===== config.mk =====
export PLATFORM = ihp-sg13g2
export DESIGN_NAME = uart_out_arbiter
export DESIGN_NICKNAME = d
export VERILOG_FILES = /design/src/rtl/uart_out_arbiter_pkg.sv /design/src/rtl/uart_out_arbiter_rr_pick.sv /design/src/rtl/uart_out_arbiter.sv
export SDC_FILE = /design/constraint.sdc
export NUM_CORES = 1
export LEC_CHECK = 0
export CAP_MARGIN = 0
export CELL_PAD_IN_SITES_DETAIL_PLACEMENT = 0
export CELL_PAD_IN_SITES_GLOBAL_PLACEMENT = 1
export CORE_UTILIZATION = 48
export CTS_CLUSTER_SIZE = 4
export DETAILED_ROUTE_END_ITERATION = 7
export DONT_BUFFER_PORTS = 1
export GPL_TIMING_DRIVEN = 0
export PLACE_DENSITY_LB_ADDON = 0.1
export SYNTH_ARGS = -nofsm -noshare
export SYNTH_HDL_FRONTEND = slang
export SYNTH_HIERARCHICAL = 1
export SYNTH_SLANG_ARGS = --single-unit

===== constraint.sdc =====
create_clock -name clk -period 1.3 [get_ports clk]
set_input_delay 0.195 -clock clk [delete_from_list [all_inputs] [get_ports clk]]
set_output_delay 0.195 -clock clk [all_outputs]
set_load 0.02 [all_outputs]

===== src/rtl/uart_out_arbiter_pkg.sv =====
// Shared state encoding, constants and index helper for the UART transmit-port arbiter.
package uart_out_arbiter_pkg;

  typedef enum logic {
    ARB_IDLE = 1'b0,
    ARB_LOCK = 1'b1
  } arb_state_t;

  localparam logic [7:0] DEFAULT_EOL = 8'h0A;
  localparam int         IDX_W       = 2;

  // Next round-robin start position: the slot after idx, wrapping at nreq.
  function automatic logic [IDX_W-1:0] rr_next(input logic [IDX_W-1:0] idx, input int nreq);
    return (int'(idx) == nreq - 1) ? '0 : idx + IDX_W'(1);
  endfunction

endpackage


===== src/rtl/uart_out_arbiter_rr_pick.sv =====
// Combinational round-robin picker: first asserted request at or above ptr, wrapping at NREQ.
module rr_pick
  import uart_out_arbiter_pkg::*;
#(
  parameter int NREQ = 2
) (
  input  logic [NREQ-1:0]  req,
  input  logic [IDX_W-1:0] ptr,
  output logic [NREQ-1:0]  gnt,
  output logic [IDX_W-1:0] idx,
  output logic             any
);

  logic [NREQ-1:0] w_rot;

  // Rotate so that bit 0 is the requester at ptr; the lowest set bit then wins.
  assign w_rot = NREQ'({req, req} >> ptr);

  always_comb begin
    // NOTE: every output gets a default first so no path through the loop infers a latch.
    idx = '0;
    any = 1'b0;
    for (int k = NREQ - 1; k >= 0; k--) begin
      if (w_rot[k]) begin
        any = 1'b1;
        idx = IDX_W'((int'(ptr) + k) % NREQ);
      end
    end
  end

  assign gnt = any ? (NREQ'(1) << idx) : '0;

endmodule


===== src/rtl/uart_out_arbiter.sv =====
// Shares one UART TX character port between NREQ requesters with round-robin
// arbitration and per-line locking; back-pressures instead of dropping characters.
module uart_out_arbiter
  import uart_out_arbiter_pkg::*;
#(
  parameter int         NREQ         = 2,
  parameter int         LOCK_TIMEOUT = 64,
  parameter logic [7:0] EOL_CHAR     = DEFAULT_EOL
) (
  input  logic              clk,
  input  logic              rst,
  input  logic [NREQ-1:0]   req_valid,
  input  logic [8*NREQ-1:0] req_char,
  output logic [NREQ-1:0]   req_ready,
  output logic [7:0]        uart_io_char,
  output logic              uart_io_we,
  input  logic              uart_io_full,
  output logic              lock_active,
  output logic [1:0]        owner
);

  localparam int               CNT_W    = $clog2(LOCK_TIMEOUT) + 1;
  localparam logic [CNT_W-1:0] CNT_LAST = CNT_W'((LOCK_TIMEOUT > 0) ? LOCK_TIMEOUT - 1 : 0);
  localparam bit               LOCK_EN  = (LOCK_TIMEOUT > 0);

  arb_state_t       r_state;
  logic [IDX_W-1:0] r_owner;
  logic [IDX_W-1:0] r_rr_ptr;
  logic [CNT_W-1:0] r_idle_cnt;
  logic [7:0]       r_char;
  logic             r_we;

  logic             w_can_send;
  logic [NREQ-1:0]  w_pick_gnt;
  logic [IDX_W-1:0] w_pick_idx;
  logic             w_pick_any;
  logic [NREQ-1:0]  w_owner_oh;
  logic             w_owner_valid;
  logic [NREQ-1:0]  w_grant;
  logic             w_accept;
  logic [7:0]       w_char;
  logic             w_is_eol;

  rr_pick #(.NREQ(NREQ)) u_pick (
    .req (req_valid),
    .ptr (r_rr_ptr),
    .gnt (w_pick_gnt),
    .idx (w_pick_idx),
    .any (w_pick_any)
  );

  // The strobe cycle itself blocks a grant, which also hides the full flag's one-cycle lag.
  assign w_can_send    = ~uart_io_full & ~r_we;
  assign w_owner_oh    = NREQ'(1) << r_owner;
  assign w_owner_valid = |(req_valid & w_owner_oh);

  always_comb begin
    w_grant = '0;
    if (!rst && w_can_send) begin
      if (r_state == ARB_LOCK)
        w_grant = req_valid & w_owner_oh;
      else if (w_pick_any)
        w_grant = w_pick_gnt;
    end
  end

  always_comb begin
    w_char = '0;
    for (int i = 0; i < NREQ; i++)
      if (w_grant[i]) w_char = req_char[8*i +: 8];
  end

  assign w_accept = |w_grant;
  assign w_is_eol = (w_char == EOL_CHAR);

  // NOTE: state uses non-blocking assignments so every register samples pre-edge values.
  always_ff @(posedge clk) begin
    if (rst) begin
      r_state    <= ARB_IDLE;
      r_owner    <= '0;
      r_rr_ptr   <= '0;
      r_idle_cnt <= '0;
      r_char     <= '0;
      r_we       <= 1'b0;
    end else begin
      r_we <= w_accept;
      if (w_accept) r_char <= w_char;

      case (r_state)
        ARB_IDLE: begin
          if (w_accept) begin
            r_owner    <= w_pick_idx;
            r_rr_ptr   <= rr_next(w_pick_idx, NREQ);
            r_idle_cnt <= '0;
            r_state    <= (w_is_eol || !LOCK_EN) ? ARB_IDLE : ARB_LOCK;
          end
        end
        ARB_LOCK: begin
          // Only an absent owner counts as idle; stalling on a full FIFO does not.
          if (w_owner_valid) begin
            r_idle_cnt <= '0;
            if (w_accept && w_is_eol) r_state <= ARB_IDLE;
          end else if (r_idle_cnt == CNT_LAST) begin
            r_idle_cnt <= '0;
            r_state    <= ARB_IDLE;
          end else begin
            r_idle_cnt <= r_idle_cnt + CNT_W'(1);
          end
        end
        default: r_state <= ARB_IDLE;
      endcase
    end
  end

  assign req_ready    = w_grant;
  assign uart_io_char = r_char;
  assign uart_io_we   = r_we;
  assign lock_active  = (r_state == ARB_LOCK);
  assign owner        = 2'(r_owner);

endmodule


===== ihp-sg13g2_excerpts/config.mk =====
# From ihp-sg13g2/config.mk (excerpt)
# A value set with ?= is a default, which the design's own settings replace.
export DONT_USE_CELLS += \
sg13g2_lgcp_1 \
sg13g2_sighold \
sg13g2_slgcp_1 \
sg13g2_dfrbp_2
export MIN_ROUTING_LAYER    ?= Metal2
export MAX_ROUTING_LAYER    ?= Metal5

===== ihp-sg13g2_excerpts/tech.lef =====
# From ihp-sg13g2/lef/sg13g2_tech.lef (excerpt)
LAYER Metal2
  TYPE ROUTING ;
  DIRECTION VERTICAL ;
  PITCH 0.48 ;
  WIDTH 0.20 ;
END Metal2
LAYER Metal3
  TYPE ROUTING ;
  DIRECTION HORIZONTAL ;
  PITCH 0.42 ;
  WIDTH 0.20 ;
END Metal3
LAYER Metal4
  TYPE ROUTING ;
  DIRECTION VERTICAL ;
  PITCH 0.48 ;
  WIDTH 0.20 ;
END Metal4
LAYER Metal5
  TYPE ROUTING ;
  DIRECTION HORIZONTAL ;
  PITCH 0.42 ;
  WIDTH 0.20 ;
END Metal5
# From ihp-sg13g2/lef/sg13g2_stdcell.lef (excerpt)
SITE CoreSite
  CLASS CORE ;
  SIZE 0.48 BY 3.78 ;
END CoreSite

===== ihp-sg13g2_excerpts/setRC.tcl =====
# From ihp-sg13g2/setRC.tcl (excerpt)
# Resistance in kohm and capacitance in pF, per um of wire. Final timing uses extracted values instead.
set_layer_rc -layer Metal2 -resistance 2.53519E-03 -capacitance 1.69121E-04
set_layer_rc -layer Metal3 -resistance 1.54329E-03 -capacitance 1.82832E-04
set_layer_rc -layer Metal4 -resistance 6.31424E-04 -capacitance 1.66454E-04
set_layer_rc -layer Metal5 -resistance 6.84051E-04 -capacitance 8.57431E-05
set_wire_rc -signal -resistance 2.07259E-03 -capacitance 1.73072E-04
set_wire_rc -clock -resistance 2.48603E-03 -capacitance 1.44812E-04

===== ihp-sg13g2_excerpts/cells.lib =====
/* An excerpt, not the whole library; the values are those that the flow read. Cells: for some kinds
   of gate, the type with the most total area after synthesis of the first run. Some cells of the
   worst setup path after synthesis of the first run are included. Some of that path's arcs have
   their delay table, in full. Everything else is left out. */
/* ihp-sg13g2/lib/sg13g2_stdcell_typ_1p20V_25C.lib */
library (sg13g2_stdcell_typ_1p20V_25C) {
  delay_model : table_lookup;
  capacitive_load_unit (1,pf);
  leakage_power_unit : "1pW";
  time_unit : "1ns";
  voltage_unit : "1V";
  nom_temperature : 25;
  nom_voltage : 1.2;
  operating_conditions (sg13g2_stdcell_typ_1p20V_25C) {
    process : 1;
    temperature : 25;
    voltage : 1.2;
  }
  lu_table_template (TIMING_DELAY_7x7ds1) {
    variable_1 : input_net_transition;
    variable_2 : total_output_net_capacitance;
  }
  cell (sg13g2_a221oi_1) {
    area : 14.5152;
    cell_leakage_power : 157.856;
    pin (Y) {
      direction : "output";
      function : "!((A1*A2)+(B1*B2)+C1)";
      max_capacitance : 0.3;
    }
    pin (A1) {
      direction : "input";
      capacitance : 0.00296655;
      rise_capacitance : 0.00294125;
      fall_capacitance : 0.00299185;
    }
    pin (A2) {
      direction : "input";
      capacitance : 0.00300247;
      rise_capacitance : 0.00305076;
      fall_capacitance : 0.00295419;
    }
    pin (B1) {
      direction : "input";
      capacitance : 0.00292453;
      rise_capacitance : 0.00291621;
      fall_capacitance : 0.00293285;
    }
    pin (B2) {
      direction : "input";
      capacitance : 0.00302059;
      rise_capacitance : 0.00308525;
      fall_capacitance : 0.00295594;
    }
    pin (C1) {
      direction : "input";
      capacitance : 0.0028559;
      rise_capacitance : 0.00293337;
      fall_capacitance : 0.00277843;
    }
  }
  cell (sg13g2_buf_2) {
    area : 9.072;
    pin (X) {
      direction : "output";
      function : "A";
      max_capacitance : 0.6;
      timing () {
        related_pin : "A";
        timing_sense : positive_unate;
        timing_type : combinational;
        cell_fall (TIMING_DELAY_7x7ds1) {
          index_1 ("0.0186, 0.0966, 0.174, 0.3294, 0.6408, 1.263, 2.5074");
          index_2 ("0.001, 0.0468, 0.078, 0.1296, 0.216, 0.36, 0.6");
          values ( \
            "0.0610477, 0.122568, 0.157706, 0.215185, 0.311077, 0.470558, 0.736255", \
            "0.0973287, 0.160149, 0.195372, 0.252816, 0.348678, 0.508213, 0.773823", \
            "0.121182, 0.185907, 0.221283, 0.278717, 0.374545, 0.533945, 0.799671", \
            "0.154834, 0.224317, 0.259635, 0.317004, 0.4127, 0.572011, 0.837483", \
            "0.200369, 0.278554, 0.314848, 0.371552, 0.466412, 0.625818, 0.890958", \
            "0.25536, 0.348347, 0.386094, 0.442896, 0.537948, 0.696205, 0.961124", \
            "0.323575, 0.436744, 0.478766, 0.539276, 0.635419, 0.794093, 1.05872" \
          );
        }
      }
    }
    pin (A) {
      direction : "input";
      capacitance : 0.00261926;
      rise_capacitance : 0.002663;
      fall_capacitance : 0.00257552;
    }
  }
  cell (sg13g2_dfrbpq_1) {
    area : 48.9888;
    cell_leakage_power : 510.516;
    pin (Q) {
      direction : "output";
      function : "IQ";
      max_capacitance : 0.3;
      timing () {
        related_pin : "CLK";
        timing_sense : non_unate;
        timing_type : rising_edge;
        cell_fall (TIMING_DELAY_7x7ds1) {
          index_1 ("0.0186, 0.0966, 0.174, 0.3294, 0.6408, 1.263, 2.5074");
          index_2 ("0.001, 0.0234, 0.039, 0.0648, 0.108, 0.18, 0.3");
          values ( \
            "0.154285, 0.209118, 0.243731, 0.300859, 0.396453, 0.555453, 0.820278", \
            "0.191894, 0.246853, 0.281603, 0.338701, 0.434144, 0.593605, 0.857955", \
            "0.217177, 0.272107, 0.306819, 0.363899, 0.459339, 0.618299, 0.883161", \
            "0.253708, 0.308658, 0.343414, 0.400468, 0.495945, 0.654813, 0.919667", \
            "0.304544, 0.359502, 0.394272, 0.451322, 0.546755, 0.705678, 0.97054", \
            "0.373717, 0.428682, 0.463415, 0.520528, 0.615938, 0.774976, 1.03977", \
            "0.460282, 0.51517, 0.549932, 0.607023, 0.702482, 0.861511, 1.12629" \
          );
        }
      }
    }
    pin (CLK) {
      direction : "input";
      capacitance : 0.00276968;
      rise_capacitance : 0.00296935;
      fall_capacitance : 0.00253673;
    }
    pin (D) {
      direction : "input";
      capacitance : 0.00141962;
      rise_capacitance : 0.00140953;
      fall_capacitance : 0.00142972;
    }
    pin (RESET_B) {
      direction : "input";
      capacitance : 0.00508666;
      rise_capacitance : 0.00509659;
      fall_capacitance : 0.00507838;
    }
    ff (IQ,IQN) {
      clear : "RESET_B'";
      clocked_on : "CLK";
      next_state : "D";
    }
  }
  cell (sg13g2_mux2_1) {
    area : 18.144;
    cell_leakage_power : 246.339;
    pin (X) {
      direction : "output";
      function : "(!S*A0)+(S*A1)";
      max_capacitance : 0.3;
    }
    pin (A0) {
      direction : "input";
      capacitance : 0.00278055;
      rise_capacitance : 0.00282301;
      fall_capacitance : 0.00273808;
    }
    pin (A1) {
      direction : "input";
      capacitance : 0.00288461;
      rise_capacitance : 0.0029269;
      fall_capacitance : 0.00284232;
    }
    pin (S) {
      direction : "input";
      capacitance : 0.00505031;
      rise_capacitance : 0.00509659;
      fall_capacitance : 0.00500403;
    }
  }
  cell (sg13g2_nand2_1) {
    area : 7.2576;
    pin (Y) {
      direction : "output";
      function : "!(A*B)";
      max_capacitance : 0.3;
      timing () {
        related_pin : "B";
        timing_sense : negative_unate;
        timing_type : combinational;
        cell_rise (TIMING_DELAY_7x7ds1) {
          index_1 ("0.0186, 0.0966, 0.174, 0.3294, 0.6408, 1.263, 2.5074");
          index_2 ("0.001, 0.0234, 0.039, 0.0648, 0.108, 0.18, 0.3");
          values ( \
            "0.0264791, 0.090237, 0.133536, 0.204924, 0.324401, 0.523744, 0.855106", \
            "0.0522366, 0.133473, 0.178013, 0.249646, 0.36911, 0.568743, 0.899858", \
            "0.0659379, 0.1681, 0.217453, 0.29175, 0.411651, 0.610547, 0.942475", \
            "0.0840519, 0.222351, 0.284003, 0.369849, 0.497313, 0.699015, 1.03054", \
            "0.106256, 0.301444, 0.384298, 0.495999, 0.649235, 0.869541, 1.20945", \
            "0.131124, 0.403961, 0.522651, 0.673976, 0.877915, 1.15026, 1.53505", \
            "0.154918, 0.530652, 0.699457, 0.919187, 1.20134, 1.57142, 2.06205" \
          );
        }
      }
    }
    pin (A) {
      direction : "input";
      capacitance : 0.00288593;
      rise_capacitance : 0.00292764;
      fall_capacitance : 0.00284422;
    }
    pin (B) {
      direction : "input";
      capacitance : 0.00297812;
      rise_capacitance : 0.00309603;
      fall_capacitance : 0.0028602;
    }
  }
  cell (sg13g2_nand2b_1) {
    area : 9.072;
    cell_leakage_power : 128.618;
    pin (Y) {
      direction : "output";
      function : "!(!A_N*B)";
      max_capacitance : 0.3;
    }
    pin (A_N) {
      direction : "input";
      capacitance : 0.00224218;
      rise_capacitance : 0.0022721;
      fall_capacitance : 0.00221226;
    }
    pin (B) {
      direction : "input";
      capacitance : 0.00302537;
      rise_capacitance : 0.00314371;
      fall_capacitance : 0.00290704;
    }
  }
}

* Word-level counts from Yosys, hierarchy flattened
Cells that the tools add are included.
** Word-level totals
- Register bits after elaboration :: 21
- Bits of input ports :: 21
- Output and inout port bits :: 14
- Logic and storage cells :: 48
** Operators by class
- Add/sub/neg operators :: 3
- Eq/ne operators :: 4
- Shift operators :: 3
- Muxes and demuxes :: 20
- Bitwise logic cells :: 6
- Reductions and logical operators :: 6
** Operator list (count)
- 2-to-1 mux 7 bit :: 3
- 2-to-1 mux 8 bit :: 2
- case mux 7 bit (2 select lines) :: 1
- 2-to-1 mux 2 bit :: 6
- == test 8 x 4 -> 1 bit, second input constant :: 1
- adder 7 x 1 -> 7 bit, second input constant :: 1
- == test 7 x 6 -> 1 bit, second input constant :: 1
- 2-to-1 mux 1 bit :: 7
- OR reduction 2 bit :: 2
- << shifter 1 x 2 -> 2 bit, first input constant :: 2
- right shift 4 x 2 -> 2 bit :: 1
- inverter 1 bit :: 3
- adder 2 x 1 -> 2 bit, second input constant :: 1
- bitwise AND 2 bit :: 1
- == test 2 bit, second input constant :: 1
- logical AND 1 bit :: 2
- != test 2 bit, second input constant :: 1
- case mux 1 bit (2 select lines) :: 1
- AND reduction 2 bit :: 1
- adder 1 bit, second input constant :: 1
- bitwise AND 1 bit :: 1
- bitwise AND 1 bit, first input constant :: 1
- logical NOT 1 bit :: 1

* Depth between registers and ports, before layout
Gate-level depths: netlist of the first run.
- Word-level depth :: 15
- Mapped depth :: 8
- Depth with buffers taken out :: 6

* Hierarchy
Netlist of the first run, hierarchy kept.
** By module, submodules not included
- uart_out_arbiter :: instances 1, cells each 144, area an instance 2309.7 sq um, sequential area each 1028.8 sq um
- rr_pick :: instances 1, cells each 9, area an instance 78.0 sq um, sequential area each 0.0 sq um

* Worst setup path before layout of the first run
No wires, ideal clock.
- Kind :: reg-to-reg
- Start :: register r_rr_ptr[0]
- End :: register r_char[1], in the netlist uart_io_char[1]
- Setup time :: 0.141 ns
- Arrival time :: 0.970 ns
- Data required time :: 1.159 ns
- Path slack :: 0.190 ns
- Cell stages (with the launch flop) :: 8
- Path buffers :: 1
- Period minus slack after synthesis :: 1.110 ns
- Path through :: dfrbpq_1 -> nand2_1 -> a21o_1 -> nor2b_2 -> a22oi_1 -> buf_2 -> nor2_1 -> a221oi_1
** Between the ends
- Elaborated cells between the ends (all ways) :: 14
- Classes of those cells :: add/sub: 1; shift: 2; mux: 9; bitwise: 1; reduce/logical: 1
** RTL lines
- from (decl) :: line uart_out_arbiter.sv:28 : logic [IDX_W-1:0] r_rr_ptr;
- from (signal assigned) :: line uart_out_arbiter.sv:93 : r_rr_ptr <= rr_next(w_pick_idx, NREQ);
- right shift 4 x 2 -> 2 bit (*) :: line uart_out_arbiter_rr_pick.sv:17 : assign w_rot = NREQ'({req, req} >> ptr);
- 2-to-1 mux 1 bit :: line uart_out_arbiter_rr_pick.sv:24 : if (w_rot[k]) begin
- 2-to-1 mux 1 bit (*) :: line uart_out_arbiter_rr_pick.sv:24
- net w_pick_any :: line uart_out_arbiter.sv:36 : logic w_pick_any;
- 2-to-1 mux 2 bit (*) :: line uart_out_arbiter.sv:62 : else if (w_pick_any)
- 2-to-1 mux 2 bit (*) :: line uart_out_arbiter.sv:60 : if (r_state == ARB_LOCK)
- 2-to-1 mux 2 bit (*) :: line uart_out_arbiter.sv:59 : if (!rst && w_can_send) begin
- net req_ready[1] :: line uart_out_arbiter.sv:14 : output logic [NREQ-1:0] req_ready,
- 2-to-1 mux 8 bit or OR reduction 2 bit (tied branches) :: line uart_out_arbiter.sv:70, uart_out_arbiter.sv:73
- to (signal assigned) :: line uart_out_arbiter.sv:87 : if (w_accept) r_char <= w_char;
- to (decl) :: line uart_out_arbiter.sv:30 : logic [7:0] r_char;
Mark *: on every way through the listed nets, which the timed path passes. The rest lies on a longest branch.
A chain may end at the register's enable or synchronous reset.

* Worst setup path after layout of the first run
- Start :: register r_rr_ptr[1]
- End :: register r_char[1], in the netlist uart_io_char[1]
** Between the ends
- Elaborated cells between the ends (all ways) :: 12
- Classes of those cells :: shift: 2; mux: 9; reduce/logical: 1
** RTL lines
- right shift 4 x 2 -> 2 bit (*) :: line uart_out_arbiter_rr_pick.sv:17
- 2-to-1 mux 1 bit :: line uart_out_arbiter_rr_pick.sv:24
- 2-to-1 mux 1 bit (*) :: line uart_out_arbiter_rr_pick.sv:24
- net w_pick_any :: line uart_out_arbiter.sv:36
- 2-to-1 mux 2 bit (*) :: line uart_out_arbiter.sv:62
- 2-to-1 mux 2 bit (*) :: line uart_out_arbiter.sv:60
- 2-to-1 mux 2 bit (*) :: line uart_out_arbiter.sv:59
- 2-to-1 mux 8 bit (2 in series) :: line uart_out_arbiter.sv:70 : if (w_grant[i]) w_char = req_char[8*i +: 8];
Marks and branches as above.

* The excerpt's cells in the synthesized netlist of the first run
** Cells by type
- dfrbpq_1 :: count 21, total area 1028.8 sq um
- a221oi_1 :: count 9, total area 130.6 sq um
- nand2b_1 :: count 14, total area 127.0 sq um
- mux2_1 :: count 5, total area 90.7 sq um
- nand2_1 :: count 4, total area 29.0 sq um
- buf_2 :: count 3, total area 27.2 sq um
- types not in the excerpt (27) :: count 97, total area 954.3 sq um
- total :: count 153, total area 2387.7 sq um

* Slew, load and delay along the worst setup path after synthesis of the first run
No wires, ideal clock.
** Launch
- Kind :: reg-to-reg
- Launch clock arrival :: 0.0000 ns
** Arcs
- dfrbpq_1 :: pins CLK -> Q, edge in and out rise -> fall, input transition 0.0000 ns, fanout 4, output load 0.0113 pF, cell delay 0.1705 ns
- nand2_1 :: pins B -> Y, edge in and out fall -> rise, input transition 0.0441 ns, fanout 1, output load 0.0028 pF, cell delay 0.0406 ns
- a21o_1 :: pins A2 -> X, edge in and out rise -> rise, input transition 0.0302 ns, fanout 4, output load 0.0116 pF, cell delay 0.1232 ns
- nor2b_2 :: pins B_N -> Y, edge in and out rise -> rise, input transition 0.0615 ns, fanout 3, output load 0.0094 pF, cell delay 0.1242 ns
- a22oi_1 :: pins A2 -> Y, edge in and out rise -> fall, input transition 0.0712 ns, fanout 1, output load 0.0026 pF, cell delay 0.0758 ns
- buf_2 :: pins A -> X, edge in and out fall -> fall, input transition 0.0510 ns, fanout 9, output load 0.0256 pF, cell delay 0.1094 ns
- nor2_1 :: pins B -> Y, edge in and out fall -> rise, input transition 0.0519 ns, fanout 3, output load 0.0261 pF, cell delay 0.1986 ns
- a221oi_1 :: pins A2 -> Y, edge in and out rise -> fall, input transition 0.2297 ns, fanout 1, output load 0.0014 pF, cell delay 0.1272 ns
** End of the path
- Arrival time :: 0.9695 ns
- Data required time :: 1.1594 ns
- Path slack :: 0.1899 ns

==> results of run 1 <==
[synthesized netlist by cell type, drive strengths merged]
library cell  count  area share
buf              10       0.046
and4              1      0.0061
nand2             4       0.012
inv              12       0.027
and2              5       0.019
tielo             1      0.0030
a21oi             3       0.011
a21o              4       0.021
nor2              8       0.026
nand4             1      0.0046
a22oi             2      0.0091
o21ai             9       0.034
dfrbpq           21        0.43
nor3             10       0.041
mux2              5       0.038
tiehi             1      0.0030
or3               2       0.011
nor4              6       0.032
nand3b            2       0.011
xor2              1      0.0061
or4               4       0.024
nand3             6       0.023
a221oi            9       0.055
nor2b            10       0.041
nand2b           16       0.065
[worst max-delay path, delay by kind of cell, from the launching register on]
kind                   cells  cell delay, ns
AND/OR/NAND/NOR            2            0.14
buffers and inverters      3            0.28
flip-flops                 1            0.20
AO/OA/AOI/OAI              4            0.46
[through the flow]
step / instances / util
global placement: 173 / 0.5312
detailed placement: 178 / 0.5388
finish: 198 / 0.5890
CTS: 191 / 0.5742
global route: 198 / 0.5890
floorplan: 173 / -
[metal layers]
metal | GRT usage | vias to the layer above | share of wire
Metal5 | 0 | - | 0
Metal4 | 0 | 0 | 0.016
Metal1 | - | 621 | -
Metal2 | 0.1616 | 500 | 0.57
Metal3 | 0.08940 | 18 | 0.41
[cell type report]
class | count | area (sq um)
timing repair buffer | 18 | 185.1
clock inverter | 3 | 16.33
tie | 22 | 159.7
sequential | 21 | 1034
buffer | 9 | 94.35
multi-input combinational | 108 | 1181
fill | 273 | 1960
clock buffer | 5 | 72.58
inverter | 12 | 65.32
[flip-flops by register name, summed over array words and instances (netlist names)]
signal	count
uart_io_we	1
owner	2
lock_active	1
r_rr_ptr	2
r_idle_cnt	7
uart_io_char	8
[layout by cell type, fill, tap and decap left out, drive strengths merged]
cell | synthesis | final
a221oi | 9 | 9
and2 | 5 | 5
nand3 | 6 | 6
nor2 | 8 | 8
nand2 | 4 | 4
dfrbpq | 21 | 21
nand4 | 1 | 1
and4 | 1 | 1
nor4 | 6 | 6
a21o | 4 | 4
inv | 12 | 15
o21ai | 9 | 9
a21oi | 3 | 3
nand2b | 16 | 16
buf | 10 | 32
tielo | 1 | 1
xor2 | 1 | 1
tiehi | 1 | 21
nand3b | 2 | 2
or3 | 2 | 2
nor3 | 10 | 10
or4 | 4 | 4
a22oi | 2 | 2
nor2b | 10 | 10
mux2 | 5 | 5
[worst paths after layout]
check / start / endpoint / cells after the start
min: req_char[5] / uart_io_char[5]$_SDFFE_PP0P_ / 2
max reg2reg: r_rr_ptr[1]$_SDFFE_PP0P_ / uart_io_char[1]$_SDFFE_PP0P_ / 9
min reg2reg: r_idle_cnt[6]$_SDFFE_PP0P_ / r_idle_cnt[6]$_SDFFE_PP0P_ / 2
max: r_rr_ptr[1]$_SDFFE_PP0P_ / uart_io_char[1]$_SDFFE_PP0P_ / 9
[report_power, final]
group,internal [mW],switching (mW)
Clock,0.149,0.152
Sequential,0.922,0.0379
Combinational,0.0766,0.0777
[repair_timing]
action | 4_1_cts | 5_1_grt
setup buffers | 5 | 8
resized for setup | 10 | 5
pin swaps | 5 | 9
endpoints found under the setup margin | 11 | 10
[logic make-up (layout without fill, tap and decap cells)]
group | Yosys count | after routing
other | 2 | 22
DFF | 21 | 21
xor gates and xnor gates | 1 | 1
AOI/OAI and AO/OA | 27 | 27
buffers and inverters | 22 | 47
and+or+nand+nor | 75 | 75
muxes | 5 | 5
==> metrics.log, run 1 <==
INFO  metric yosysUniqueCellTypes = 33
INFO  metric synth.yosys.warnings = 4
INFO  metric detailedPlacementHpwl = 3620 microns
INFO  metric cp_slowest_cell = sg13g2_dfrbpq_2
INFO  metric timing.max_slew.rel_slack = 0.8968
INFO  metric synth-xor-area-share = 0.006079
INFO  metric final_worst_slack = 0.06940 ns
INFO  metric power.leakage = 133.1 nW
INFO  metric worst_clock_skew = 0.005161 ns
INFO  metric postLayoutCellArea = 2809 sq um
INFO  metric synth_simple_gate_area_share = 0.3154
INFO  metric power_per_cell_area = between 500 and 600 nW/um^2
INFO  metric die_width = 105.5 microns
INFO  metric setup-violations-final = 0
INFO  metric drtAntennaViolNets = 0
INFO  metric cts_htree_levels = 2
INFO  metric num_vias = 1139
INFO  metric dr.pass1.iters = 4
INFO  metric tap_cells = 0
INFO  metric totalWireLength = 4633 microns
INFO  metric die_area = 11140 sq um
INFO  metric path_max_fanout = 8
INFO  metric rrSetupSlack = 0.07 ns
INFO  metric clock_latency = ~0.19 ns
INFO  metric syn-cell-area = 2388 sq um
INFO  metric fraction_of_synthesized_area_in_multiplexers = 0.03800
INFO  metric synth_compound_area_frac = 0.1307
INFO  metric grt_pass1_wl = 7156 microns
INFO  metric antenna_found_initial = 0
INFO  metric root_buffer = sg13g2_buf_4
INFO  metric fin_total_pwr = 1.415 mW
INFO  metric port_buffers = 0
INFO  metric layout-drive-gt1-share = 0.1465
INFO  metric drt-initial-drc-count = 88
INFO  metric worst-endpoint-required = 1.35 ns
INFO  metric cts_inserted_buffers = 5
INFO  metric unrepaired_setup_endpoints_after_global_routing = yes
INFO  metric run_status = complete, no violations
INFO  metric finalCriticalPeriod = 1.231 ns
INFO  metric finalNetCount = 218
INFO  metric synthesis.area_per_instance = 15.61 sq um
INFO  metric wl_metal2 = 2663 microns
INFO  metric drv_slew = 0
INFO  metric critical_path.startpoint_type = flop
INFO  metric wl_metal4 = 74 microns
INFO  metric avgViaCountPerCell = 5.753
INFO  metric worst_slack_at_placement = -0.2460 ns
INFO  metric gp_congestion = 0.4731
INFO  metric place_area = roughly 2600 sq um
INFO  metric grt_max_degree = 9
INFO  metric path_class = reg2reg
INFO  metric floorplan.rows = 18
INFO  metric max_slew.worst_pin.slew = 0.2589 ns
INFO  metric holdCritPathClass = in2reg
INFO  metric avgRoutedWirePerCell = 23.40 microns
INFO  metric finalHoldViolCount = 0
INFO  metric height_of_the_die = 105.5 microns
INFO  metric postSynthCellCount = 153
INFO  metric yosys_register_bits = 21
INFO  metric critical_path.max_stage_delay = roughly 0.2 ns
INFO  metric hold_ws = 0.1199 ns
INFO  metric combinational_family_with_the_most_area_after_synthesis = simple AND/OR/NAND/NOR gates
INFO  metric critical_path.cell_chain = nand2_2 > a21o_1 > nor2b_2 > a22oi_1 > buf_2 > buf_8 > a21o_1 > buf_8 > a221oi_1
INFO  metric drv_fanout = 0
INFO  metric min_period_over_period = 0.9466
INFO  metric fmax = 0.8126 GHz
INFO  metric ctsHoldBuffers = 0
INFO  metric start_util = 0.5008
INFO  metric timing.max_cap.violations = 0
INFO  metric number_of_i_o_pins = 35
INFO  metric remaining_drc_errors = 0
INFO  metric fp.coreArea = 4768 sq um
INFO  metric vdd_ir_drop_max = 5251 uV
INFO  metric clkSlewWorstSetupHoldPaths = 0.05 ns
INFO  metric global_router_s_overall_resource_usage = 0.06044
INFO  metric globalRoute.totalOverflow = 0
INFO  metric seq_area_frac_synth = 0.4309
INFO  metric antennaDiodeCount = 0
INFO  metric clock_sinks = 21
INFO  metric cp_data_arrival_time = 1.28 ns
INFO  metric sort_of_element_at_the_end_of_the_critical_path = flop
INFO  metric tritoncts = done
INFO  metric setup_tns = 0 ns
INFO  metric cts.path.max_buffers = 2
INFO  metric route.metal3.wl = 1895 microns
INFO  metric synthesis_to_finish_area_growth = 17.63%
INFO  metric grt_pass1_vias = approximately 1100
Power figures use the tool's default switching activity.
==> run 2, diff against run 1 <==
--- a/config.mk
+++ b/config.mk
@@ -8,5 +8,3 @@
 export CAP_MARGIN = 0
-export CELL_PAD_IN_SITES_DETAIL_PLACEMENT = 0
-export CELL_PAD_IN_SITES_GLOBAL_PLACEMENT = 1
-export CORE_UTILIZATION = 48
+export CORE_UTILIZATION = 55
 export CTS_CLUSTER_SIZE = 4
@@ -15,3 +13,3 @@
 export GPL_TIMING_DRIVEN = 0
-export PLACE_DENSITY_LB_ADDON = 0.1
+export PLACE_DENSITY = 0.72
 export SYNTH_ARGS = -nofsm -noshare
==> constraint.sdc (replaced) <==
create_clock -name clk -period 1.3 [get_ports clk]
set_input_delay 0.065 -clock clk [delete_from_list [all_inputs] [get_ports clk]]
set_output_delay 0.065 -clock clk [all_outputs]
set_load 0.02 [all_outputs]
==> metrics.log, run 2 (synthesis gave the netlist of run 1 again) <==
INFO  metric root_buffer = sg13g2_buf_2
INFO  metric timing.rr.end = uart_io_char[5]$_SDFFE_PP0P_
INFO  metric fillers = 203 (-26%)
INFO  metric synthesis_to_finish_area_growth = 24.62%
INFO  metric sort_of_element_at_the_end_of_the_critical_path = flop
INFO  metric clkSlewWorstSetupHoldPaths = 0.08 ns (+0.03 ns)
INFO  metric cp_data_arrival_time = 1.34 ns (+0.06 ns)
INFO  metric drtAntennaViolNets = 0 (unchanged)
INFO  metric hold_depth = 2 (unchanged)
INFO  metric layout-drive-gt1-share = 0.1132 (-0.03326)
INFO  metric rrSetupSlack = 0.03 ns (-0.04 ns)
INFO  metric maxUsedRoutingLayer = Metal4
INFO  metric finalHoldViolCount = 0 (unchanged)
INFO  metric clock_latency = 0.21 ns (+0.02 ns)
INFO  metric setup-violations-final = 0 (unchanged)
INFO  metric multiInputGateArea = 1179 sq um (-0.15%)
INFO  metric post-route-util = 0.7093 (+0.1203)
INFO  metric area.sequential = 1034 sq um (unchanged)
INFO  metric wl_metal2 = 2846 microns (+6.9%)
INFO  metric totalWireLength = 5198 microns (+12%)
INFO  metric power_per_cell_area = 460.9 nW/um^2 (-8.5%)
INFO  metric globalRoute.totalOverflow = 0 (unchanged)
INFO  metric power.leakage = 93.10 nW (-30%)
INFO  metric critical_path.cell_chain = nand2_2 > a21o_1 > nor2b_2 > a22oi_1 > buf_4 > a21o_2 > buf_8 > buf_1 > a221oi_1
INFO  metric min_delay_worst_endpoint = uart_io_char[6]$_SDFFE_PP0P_
INFO  metric worst-r2r-cell-count = 9 (unchanged)
INFO  metric timing.max_cap.violations = 0 (unchanged)
INFO  metric wl_metal4 = 310 microns (+320%)
INFO  metric grt_max_degree = 9 (unchanged)
INFO  metric setup_tns = 0 ns (unchanged)
INFO  metric antenna_found_initial = 0 (unchanged)
INFO  metric die_area = 10180 sq um (-8.6%)
INFO  metric r2r_start = r_rr_ptr[0]$_SDFFE_PP0P_
INFO  metric number_of_i_o_pins = 35 (unchanged)
INFO  metric port_buffers = 0 (unchanged)
INFO  metric finalNetCount = 232 (+6.4%)
INFO  metric drv_fanout = 0 (unchanged)
INFO  metric antennaDiodeCount = 0 (unchanged)
INFO  metric holdCritPathClass = in2reg
INFO  metric hold_path_start = req_char[14]
INFO  metric cp_slowest_cell = sg13g2_dfrbpq_2
INFO  metric floorplan.rows = 17 (-1)
INFO  metric min_period_over_period = 0.9785 (+0.03191)
INFO  metric drv_slew = 0 (unchanged)
INFO  metric path_max_fanout = 6 (-2)
INFO  metric dr.pass1.iters = 4 (unchanged)
INFO  metric largest_register_ff_count = 8 (unchanged)
INFO  metric grt_pass1_vias = 1223 (+6.4%)
INFO  metric instances_no_fill = 212 (+7.1%)
INFO  metric global_router_s_overall_resource_usage = 0.07219 (+0.01176)
INFO  metric unrepaired_setup_endpoints_after_global_routing = yes
INFO  metric num_vias = 1317 (+16%)
INFO  metric worst-endpoint-required = 1.37 ns (+0.02 ns)
INFO  metric avgViaCountPerCell = 6.212 (+8.0%)
INFO  metric gp_congestion = 0.5476 (+16%)
INFO  metric dpl.cell_count = 178 (unchanged)
INFO  metric fmax = 0.7861 GHz (-3.3%)
INFO  metric max_slew.worst_pin.slew = 0.2794 ns (+0.02054 ns)
INFO  metric cts_inserted_buffers = 5 (unchanged)
INFO  metric path_class = reg2reg
INFO  metric fp.coreArea = 4195 sq um (-12%)
INFO  metric vdd_ir_drop_max = 2427 uV (-54%)
INFO  metric finalCriticalPeriod = 1.272 ns (+0.04148 ns)
INFO  metric timing.max_slew.rel_slack = 0.8886 (-0.008191)
INFO  metric worst_clock_skew = 0.009127 ns (+0.003966 ns)
INFO  metric start_util = 0.5692 (+0.06844)
INFO  metric cts_htree_levels = 2 (unchanged)
INFO  metric run_status = complete, no violations
INFO  metric detailedPlacementHpwl = 3699 microns (+2.2%)
INFO  metric die_width = 100.9 microns (-4.4%)
INFO  metric avgRoutedWirePerCell = 24.52 microns (+4.8%)
INFO  metric hold_ws = 0.01152 ns (-0.1084 ns)
INFO  metric cts.path.max_buffers = 2 (unchanged)
INFO  metric grt_pass1_wl = 7999 microns (+12%)
INFO  metric critical_path.startpoint_type = flop
INFO  metric drt-initial-drc-count = 77 (-13%)
INFO  metric tap_cells = 0 (unchanged)
INFO  metric remaining_drc_errors = 0 (unchanged)
INFO  metric tritoncts = done
INFO  metric clock_sinks = 21 (unchanged)
INFO  metric route.metal3.wl = 2040 microns (+7.7%)
INFO  metric critical_path.max_stage_delay = 0.21 ns (about the same)
INFO  metric most_frequent_cells_in_the_layout = 21 x sg13g2_buf_1, 21 x sg13g2_tiehi, 18 x sg13g2_dfrbpq_1, 15 x sg13g2_inv_1
INFO  metric height_of_the_die = 100.9 microns (-4.4%)
## run 2: changes by cell type in the layout (fill, tap and decap cells not counted), sizes merged
cell,delta
dlygate4sd3,+14
## run 2: critical path, delay by kind of cell (launching register included)
| family | cells | cell delay, ns |
|---|---|---|
| buf+inv | 3 | 0.27 |
| compound gates | 4 | 0.50 |
| simple gates | 2 | 0.16 |
| flops | 1 | 0.21 |
## run 2: where the power goes
| group | internal (mW) | switching, mW |
|---|---|---|
| clock network | 0.0841 | 0.155 |
| logic | 0.0935 | 0.0844 |
| registers | 0.915 | 0.0391 |
## run 2: timing repair
action / in CTS / in global routing
pin swaps: 4 / 3
gates cloned: 0 / 0
setup endpoints to repair: 10 / 9
hold endpoints to repair: 8 / 1
setup buffers: 8 / 6
hold buffers: 13 / 1
resized for setup: 7 / 4
## run 2: area by class of cell
cell class	instances	area share
Clock buffer	5	0.01524
Tie cell	22	0.05366
Buffer	8	0.02866
Clock inverter	3	0.005488
Multi-Input combinational cell	108	0.3963
Timing Repair Buffer	33	0.1311
Inverter	12	0.02195
Sequential cell	21	0.3476
## run 2: layer usage
layer,up-vias,global-route usage
Metal4,0,0.002378
Metal5,-,0
Metal1,652,-
Metal2,595,0.2059
Metal3,70,0.09653
## run 2: worst max path at each step
stage,from,end,slack [ns],cells after the start
floorplan,r_rr_ptr[0]$_SDFFE_PP0P_,uart_io_char[1]$_SDFFE_PP0P_,0.19,7
global placement,r_rr_ptr[0]$_SDFFE_PP0P_,uart_io_char[3]$_SDFFE_PP0P_,0.08,7
detailed placement,r_rr_ptr[0]$_SDFFE_PP0P_,uart_io_char[0]$_SDFFE_PP0P_,-0.24,10
CTS,r_rr_ptr[0]$_SDFFE_PP0P_,uart_io_char[0]$_SDFFE_PP0P_,0.02,9
global route,r_rr_ptr[0]$_SDFFE_PP0P_,uart_io_char[0]$_SDFFE_PP0P_,-0.05,8
finish,r_rr_ptr[0]$_SDFFE_PP0P_,uart_io_char[5]$_SDFFE_PP0P_,0.03,9
## run 2: metrics by stage
step           area, sq um  setup slack, ns  power, mW
3_3_place_gp          2533          0.07615      1.094
2_1_floorplan         2533           0.1899      1.068
6_report              2976          0.02792      1.372
3_5_place_dp          2569          -0.2351      1.104
5_1_grt               2976         -0.04975      1.427
4_1_cts               2912          0.01581      1.368
==> run 3, diff against run 2 <==
CTS_BUF_LIST = sg13g2_buf_2   (was unset)
clock period = 1.6 ns   (was 1.3 ns; I/O delays follow)
==> metrics.log, run 3 (synthesis gave the netlist of run 1 again) <==
INFO  metric floorplan.rows = 17 (unchanged)
INFO  metric drtAntennaViolNets = 0 (unchanged)
INFO  metric clkSlewWorstSetupHoldPaths = 0.07 ns (about the same)
INFO  metric globalRoute.totalOverflow = 0 (unchanged)
INFO  metric avgViaCountPerCell = 6.389 (+2.8%)
INFO  metric timing.max_cap.violations = 0 (unchanged)
INFO  metric setup_tns = 0 ns (unchanged)
INFO  metric final_worst_slack = 0.06909 ns (+0.04116 ns)
INFO  metric detailedPlacementHpwl = 3699 microns (unchanged)
INFO  metric run_status = complete, no violations
INFO  metric min_period_over_period = 0.9568 (-0.02170)
INFO  metric tritoncts = done
INFO  metric cts_htree_levels = 2 (unchanged)
INFO  metric grt_max_degree = 9 (unchanged)
INFO  metric antennaDiodeCount = 0 (unchanged)
INFO  metric critical_path.startpoint_type = flop
INFO  metric sort_of_element_at_the_end_of_the_critical_path = flop
INFO  metric die_width = 100.9 microns (unchanged)
INFO  metric cp_data_arrival_time = 1.57 ns (+0.23 ns)
INFO  metric fillers = 207 (+2.0%)
INFO  metric finalHoldViolCount = 0 (unchanged)
INFO  metric synthesis_to_finish_area_growth = 18.54%
INFO  metric vdd_ir_drop_max = 2705 uV (+11%)
INFO  metric fmax = 0.6532 GHz (-17%)
INFO  metric drv_fanout = 0 (unchanged)
INFO  metric tap_cells = 0 (unchanged)
INFO  metric layout-drive-gt1-share = 0.1010 (-0.01220)
INFO  metric cts_setup_buffers = 0 (-8)
INFO  metric fin_total_pwr = 1.098 mW (-20%)
INFO  metric worst_clock_skew = 0.008576 ns (-0.0005508 ns)
INFO  metric root_buffer = sg13g2_buf_2
INFO  metric globalRoutemetal4Util = 0.002378 (unchanged)
INFO  metric die_area = 10180 sq um (unchanged)
INFO  metric global_router_s_overall_resource_usage = 0.06836 (-0.003831)
INFO  metric port_buffers = 0 (unchanged)
INFO  metric power_per_cell_area = 387.9 nW/um^2 (-16%)
INFO  metric finalCriticalPeriod = 1.531 ns (+0.2588 ns)
INFO  metric global_route.peak_usage_layer = Metal2
INFO  metric dr.pass1.iters = 4 (unchanged)
INFO  metric setup-violations-final = 0 (unchanged)
INFO  metric num_vias = 1265 (-3.9%)
INFO  metric height_of_the_die = 100.9 microns (unchanged)
INFO  metric max_slew.worst_pin.slew = 0.2852 ns (+0.005762 ns)
INFO  metric antenna_found_initial = 0 (unchanged)
INFO  metric largest_register_ff_count = 8 (unchanged)
INFO  metric holdCritPathClass = in2reg
INFO  metric unrepaired_setup_endpoints_after_global_routing = no
INFO  metric remaining_drc_errors = 0 (unchanged)
INFO  metric finalNetCount = 218 (-6.0%)
INFO  metric metal3_usage = 0.09514 (-0.001389)
INFO  metric drt-initial-drc-count = 109 (+42%)
INFO  metric cts_inserted_buffers = 5 (unchanged)
INFO  metric start_util = 0.5692 (unchanged)
INFO  metric grt_pass1_wl = 7588 microns (-5.1%)
INFO  metric avgRoutedWirePerCell = 25.91 microns (+5.7%)
INFO  metric clock_sinks = 21 (unchanged)
INFO  metric globalRoutemetal2Util = 0.1897 (-0.01617)
INFO  metric worst_slack_at_placement = 0.06488 ns (+0.3000 ns)
INFO  metric path_class = reg2reg
INFO  metric path_max_fanout = 8 (+2)
INFO  metric cts.path.max_buffers = 2 (unchanged)
INFO  metric clock_latency = 0.21 ns (about the same)
INFO  metric most_frequent_cells_in_the_layout = 21 x sg13g2_dfrbpq_1, 21 x sg13g2_tiehi, 15 x sg13g2_inv_1, 14 x sg13g2_nand2b_1, 12 x sg13g2_dlygate4sd3_1
INFO  metric timing.max_slew.rel_slack = 0.8863 (-0.002297)
INFO  metric number_of_i_o_pins = 35 (unchanged)
INFO  metric fp.coreArea = 4195 sq um (unchanged)
INFO  metric grt_pass1_vias = 1171 (-4.3%)
INFO  metric drv_slew = 0 (unchanged)
INFO  metric power.leakage = 100.5 nW (+8.0%)
INFO  metric worst-endpoint-required = 1.64 ns (+0.27 ns)
INFO  metric gp_congestion = 0.5476 (unchanged)
INFO  metric totalWireLength = 5131 microns (-1.3%)
[run 3: cell types whose count changed in the layout (fill, tap and decap cells not counted), sizes merged]
cell and change:
dlygate4sd3 -2, buf -12
[run 3: per-layer routing]
metal | routed length [microns] | share of wire
Metal2 | 2783 | 0.54
Metal3 | 2010 | 0.39
Metal4 | 338 | 0.066
Metal5 | 0 | 0
[run 3: final timing paths]
check | startpoint | to | slack (ns) | depth (start not counted)
worst max-delay path | r_rr_ptr[0]$_SDFFE_PP0P_ | uart_io_char[0]$_SDFFE_PP0P_ | 0.07 | 10
worst min-delay path | req_char[3] | uart_io_char[3]$_SDFFE_PP0P_ | 0.02 | 2
worst max register to register | r_rr_ptr[0]$_SDFFE_PP0P_ | uart_io_char[0]$_SDFFE_PP0P_ | 0.07 | 10
worst min register to register | r_idle_cnt[6]$_SDFFE_PP0P_ | r_idle_cnt[6]$_SDFFE_PP0P_ | 0.31 | 2
[run 3: cell type report]
type	instances	area, sq um	share of cell area
multi-input combinational	108	1170	0.4135
sequential	21	1029	0.3635
tie	22	159.7	0.05641
buffer	10	108.9	0.03846
clock inverter	3	16.33	0.005769
inverter	12	65.32	0.02308
timing repair buffer	17	235.9	0.08333
clock buffer	5	45.36	0.01603
[run 3: report_power, final]
group	total, mW	internal, mW	switching [mW]
Combinational	0.130	0.0656	0.0647
Clock	0.193	0.0683	0.125
Sequential	0.774	0.743	0.0314
[run 3: per-stage QoR]
| stage | instance area (sq um) | std cells | util | hold slack (ns) |
|---|---|---|---|---|
| 4_1_cts | 2729 | 192 | 0.6505 | 0.003320 |
| 5_1_grt | 2830 | 198 | 0.6747 | -0.01246 |
| 3_3_place_gp | 2533 | 173 | 0.6038 | 0.1972 |
| 3_5_place_dp | 2569 | 178 | 0.6125 | 0.2019 |
| 2_1_floorplan | 2533 | 173 | - | 0.1921 |
| 6_report | 2830 | 198 | 0.6747 | 0.01684 |
[run 3: what timing repair did]
action / 4_1_cts / 5_1_grt
hold buffers: 6 / 6
setup endpoints to repair: 0 / 7
hold endpoints to repair: 6 / 5
gates resized for setup: 0 / 2
[run 3: worst max-delay path, cell delays in order (launching register included)]
cell	delay, ns
sg13g2_dfrbpq_1	0.21
sg13g2_nand2_1	0.04
sg13g2_a21o_1	0.15
sg13g2_nor2b_2	0.15
sg13g2_a22oi_1	0.09
sg13g2_buf_2	0.09
sg13g2_buf_2	0.11
sg13g2_a21o_1	0.13
sg13g2_buf_4	0.08
sg13g2_buf_2	0.12
sg13g2_a221oi_1	0.20
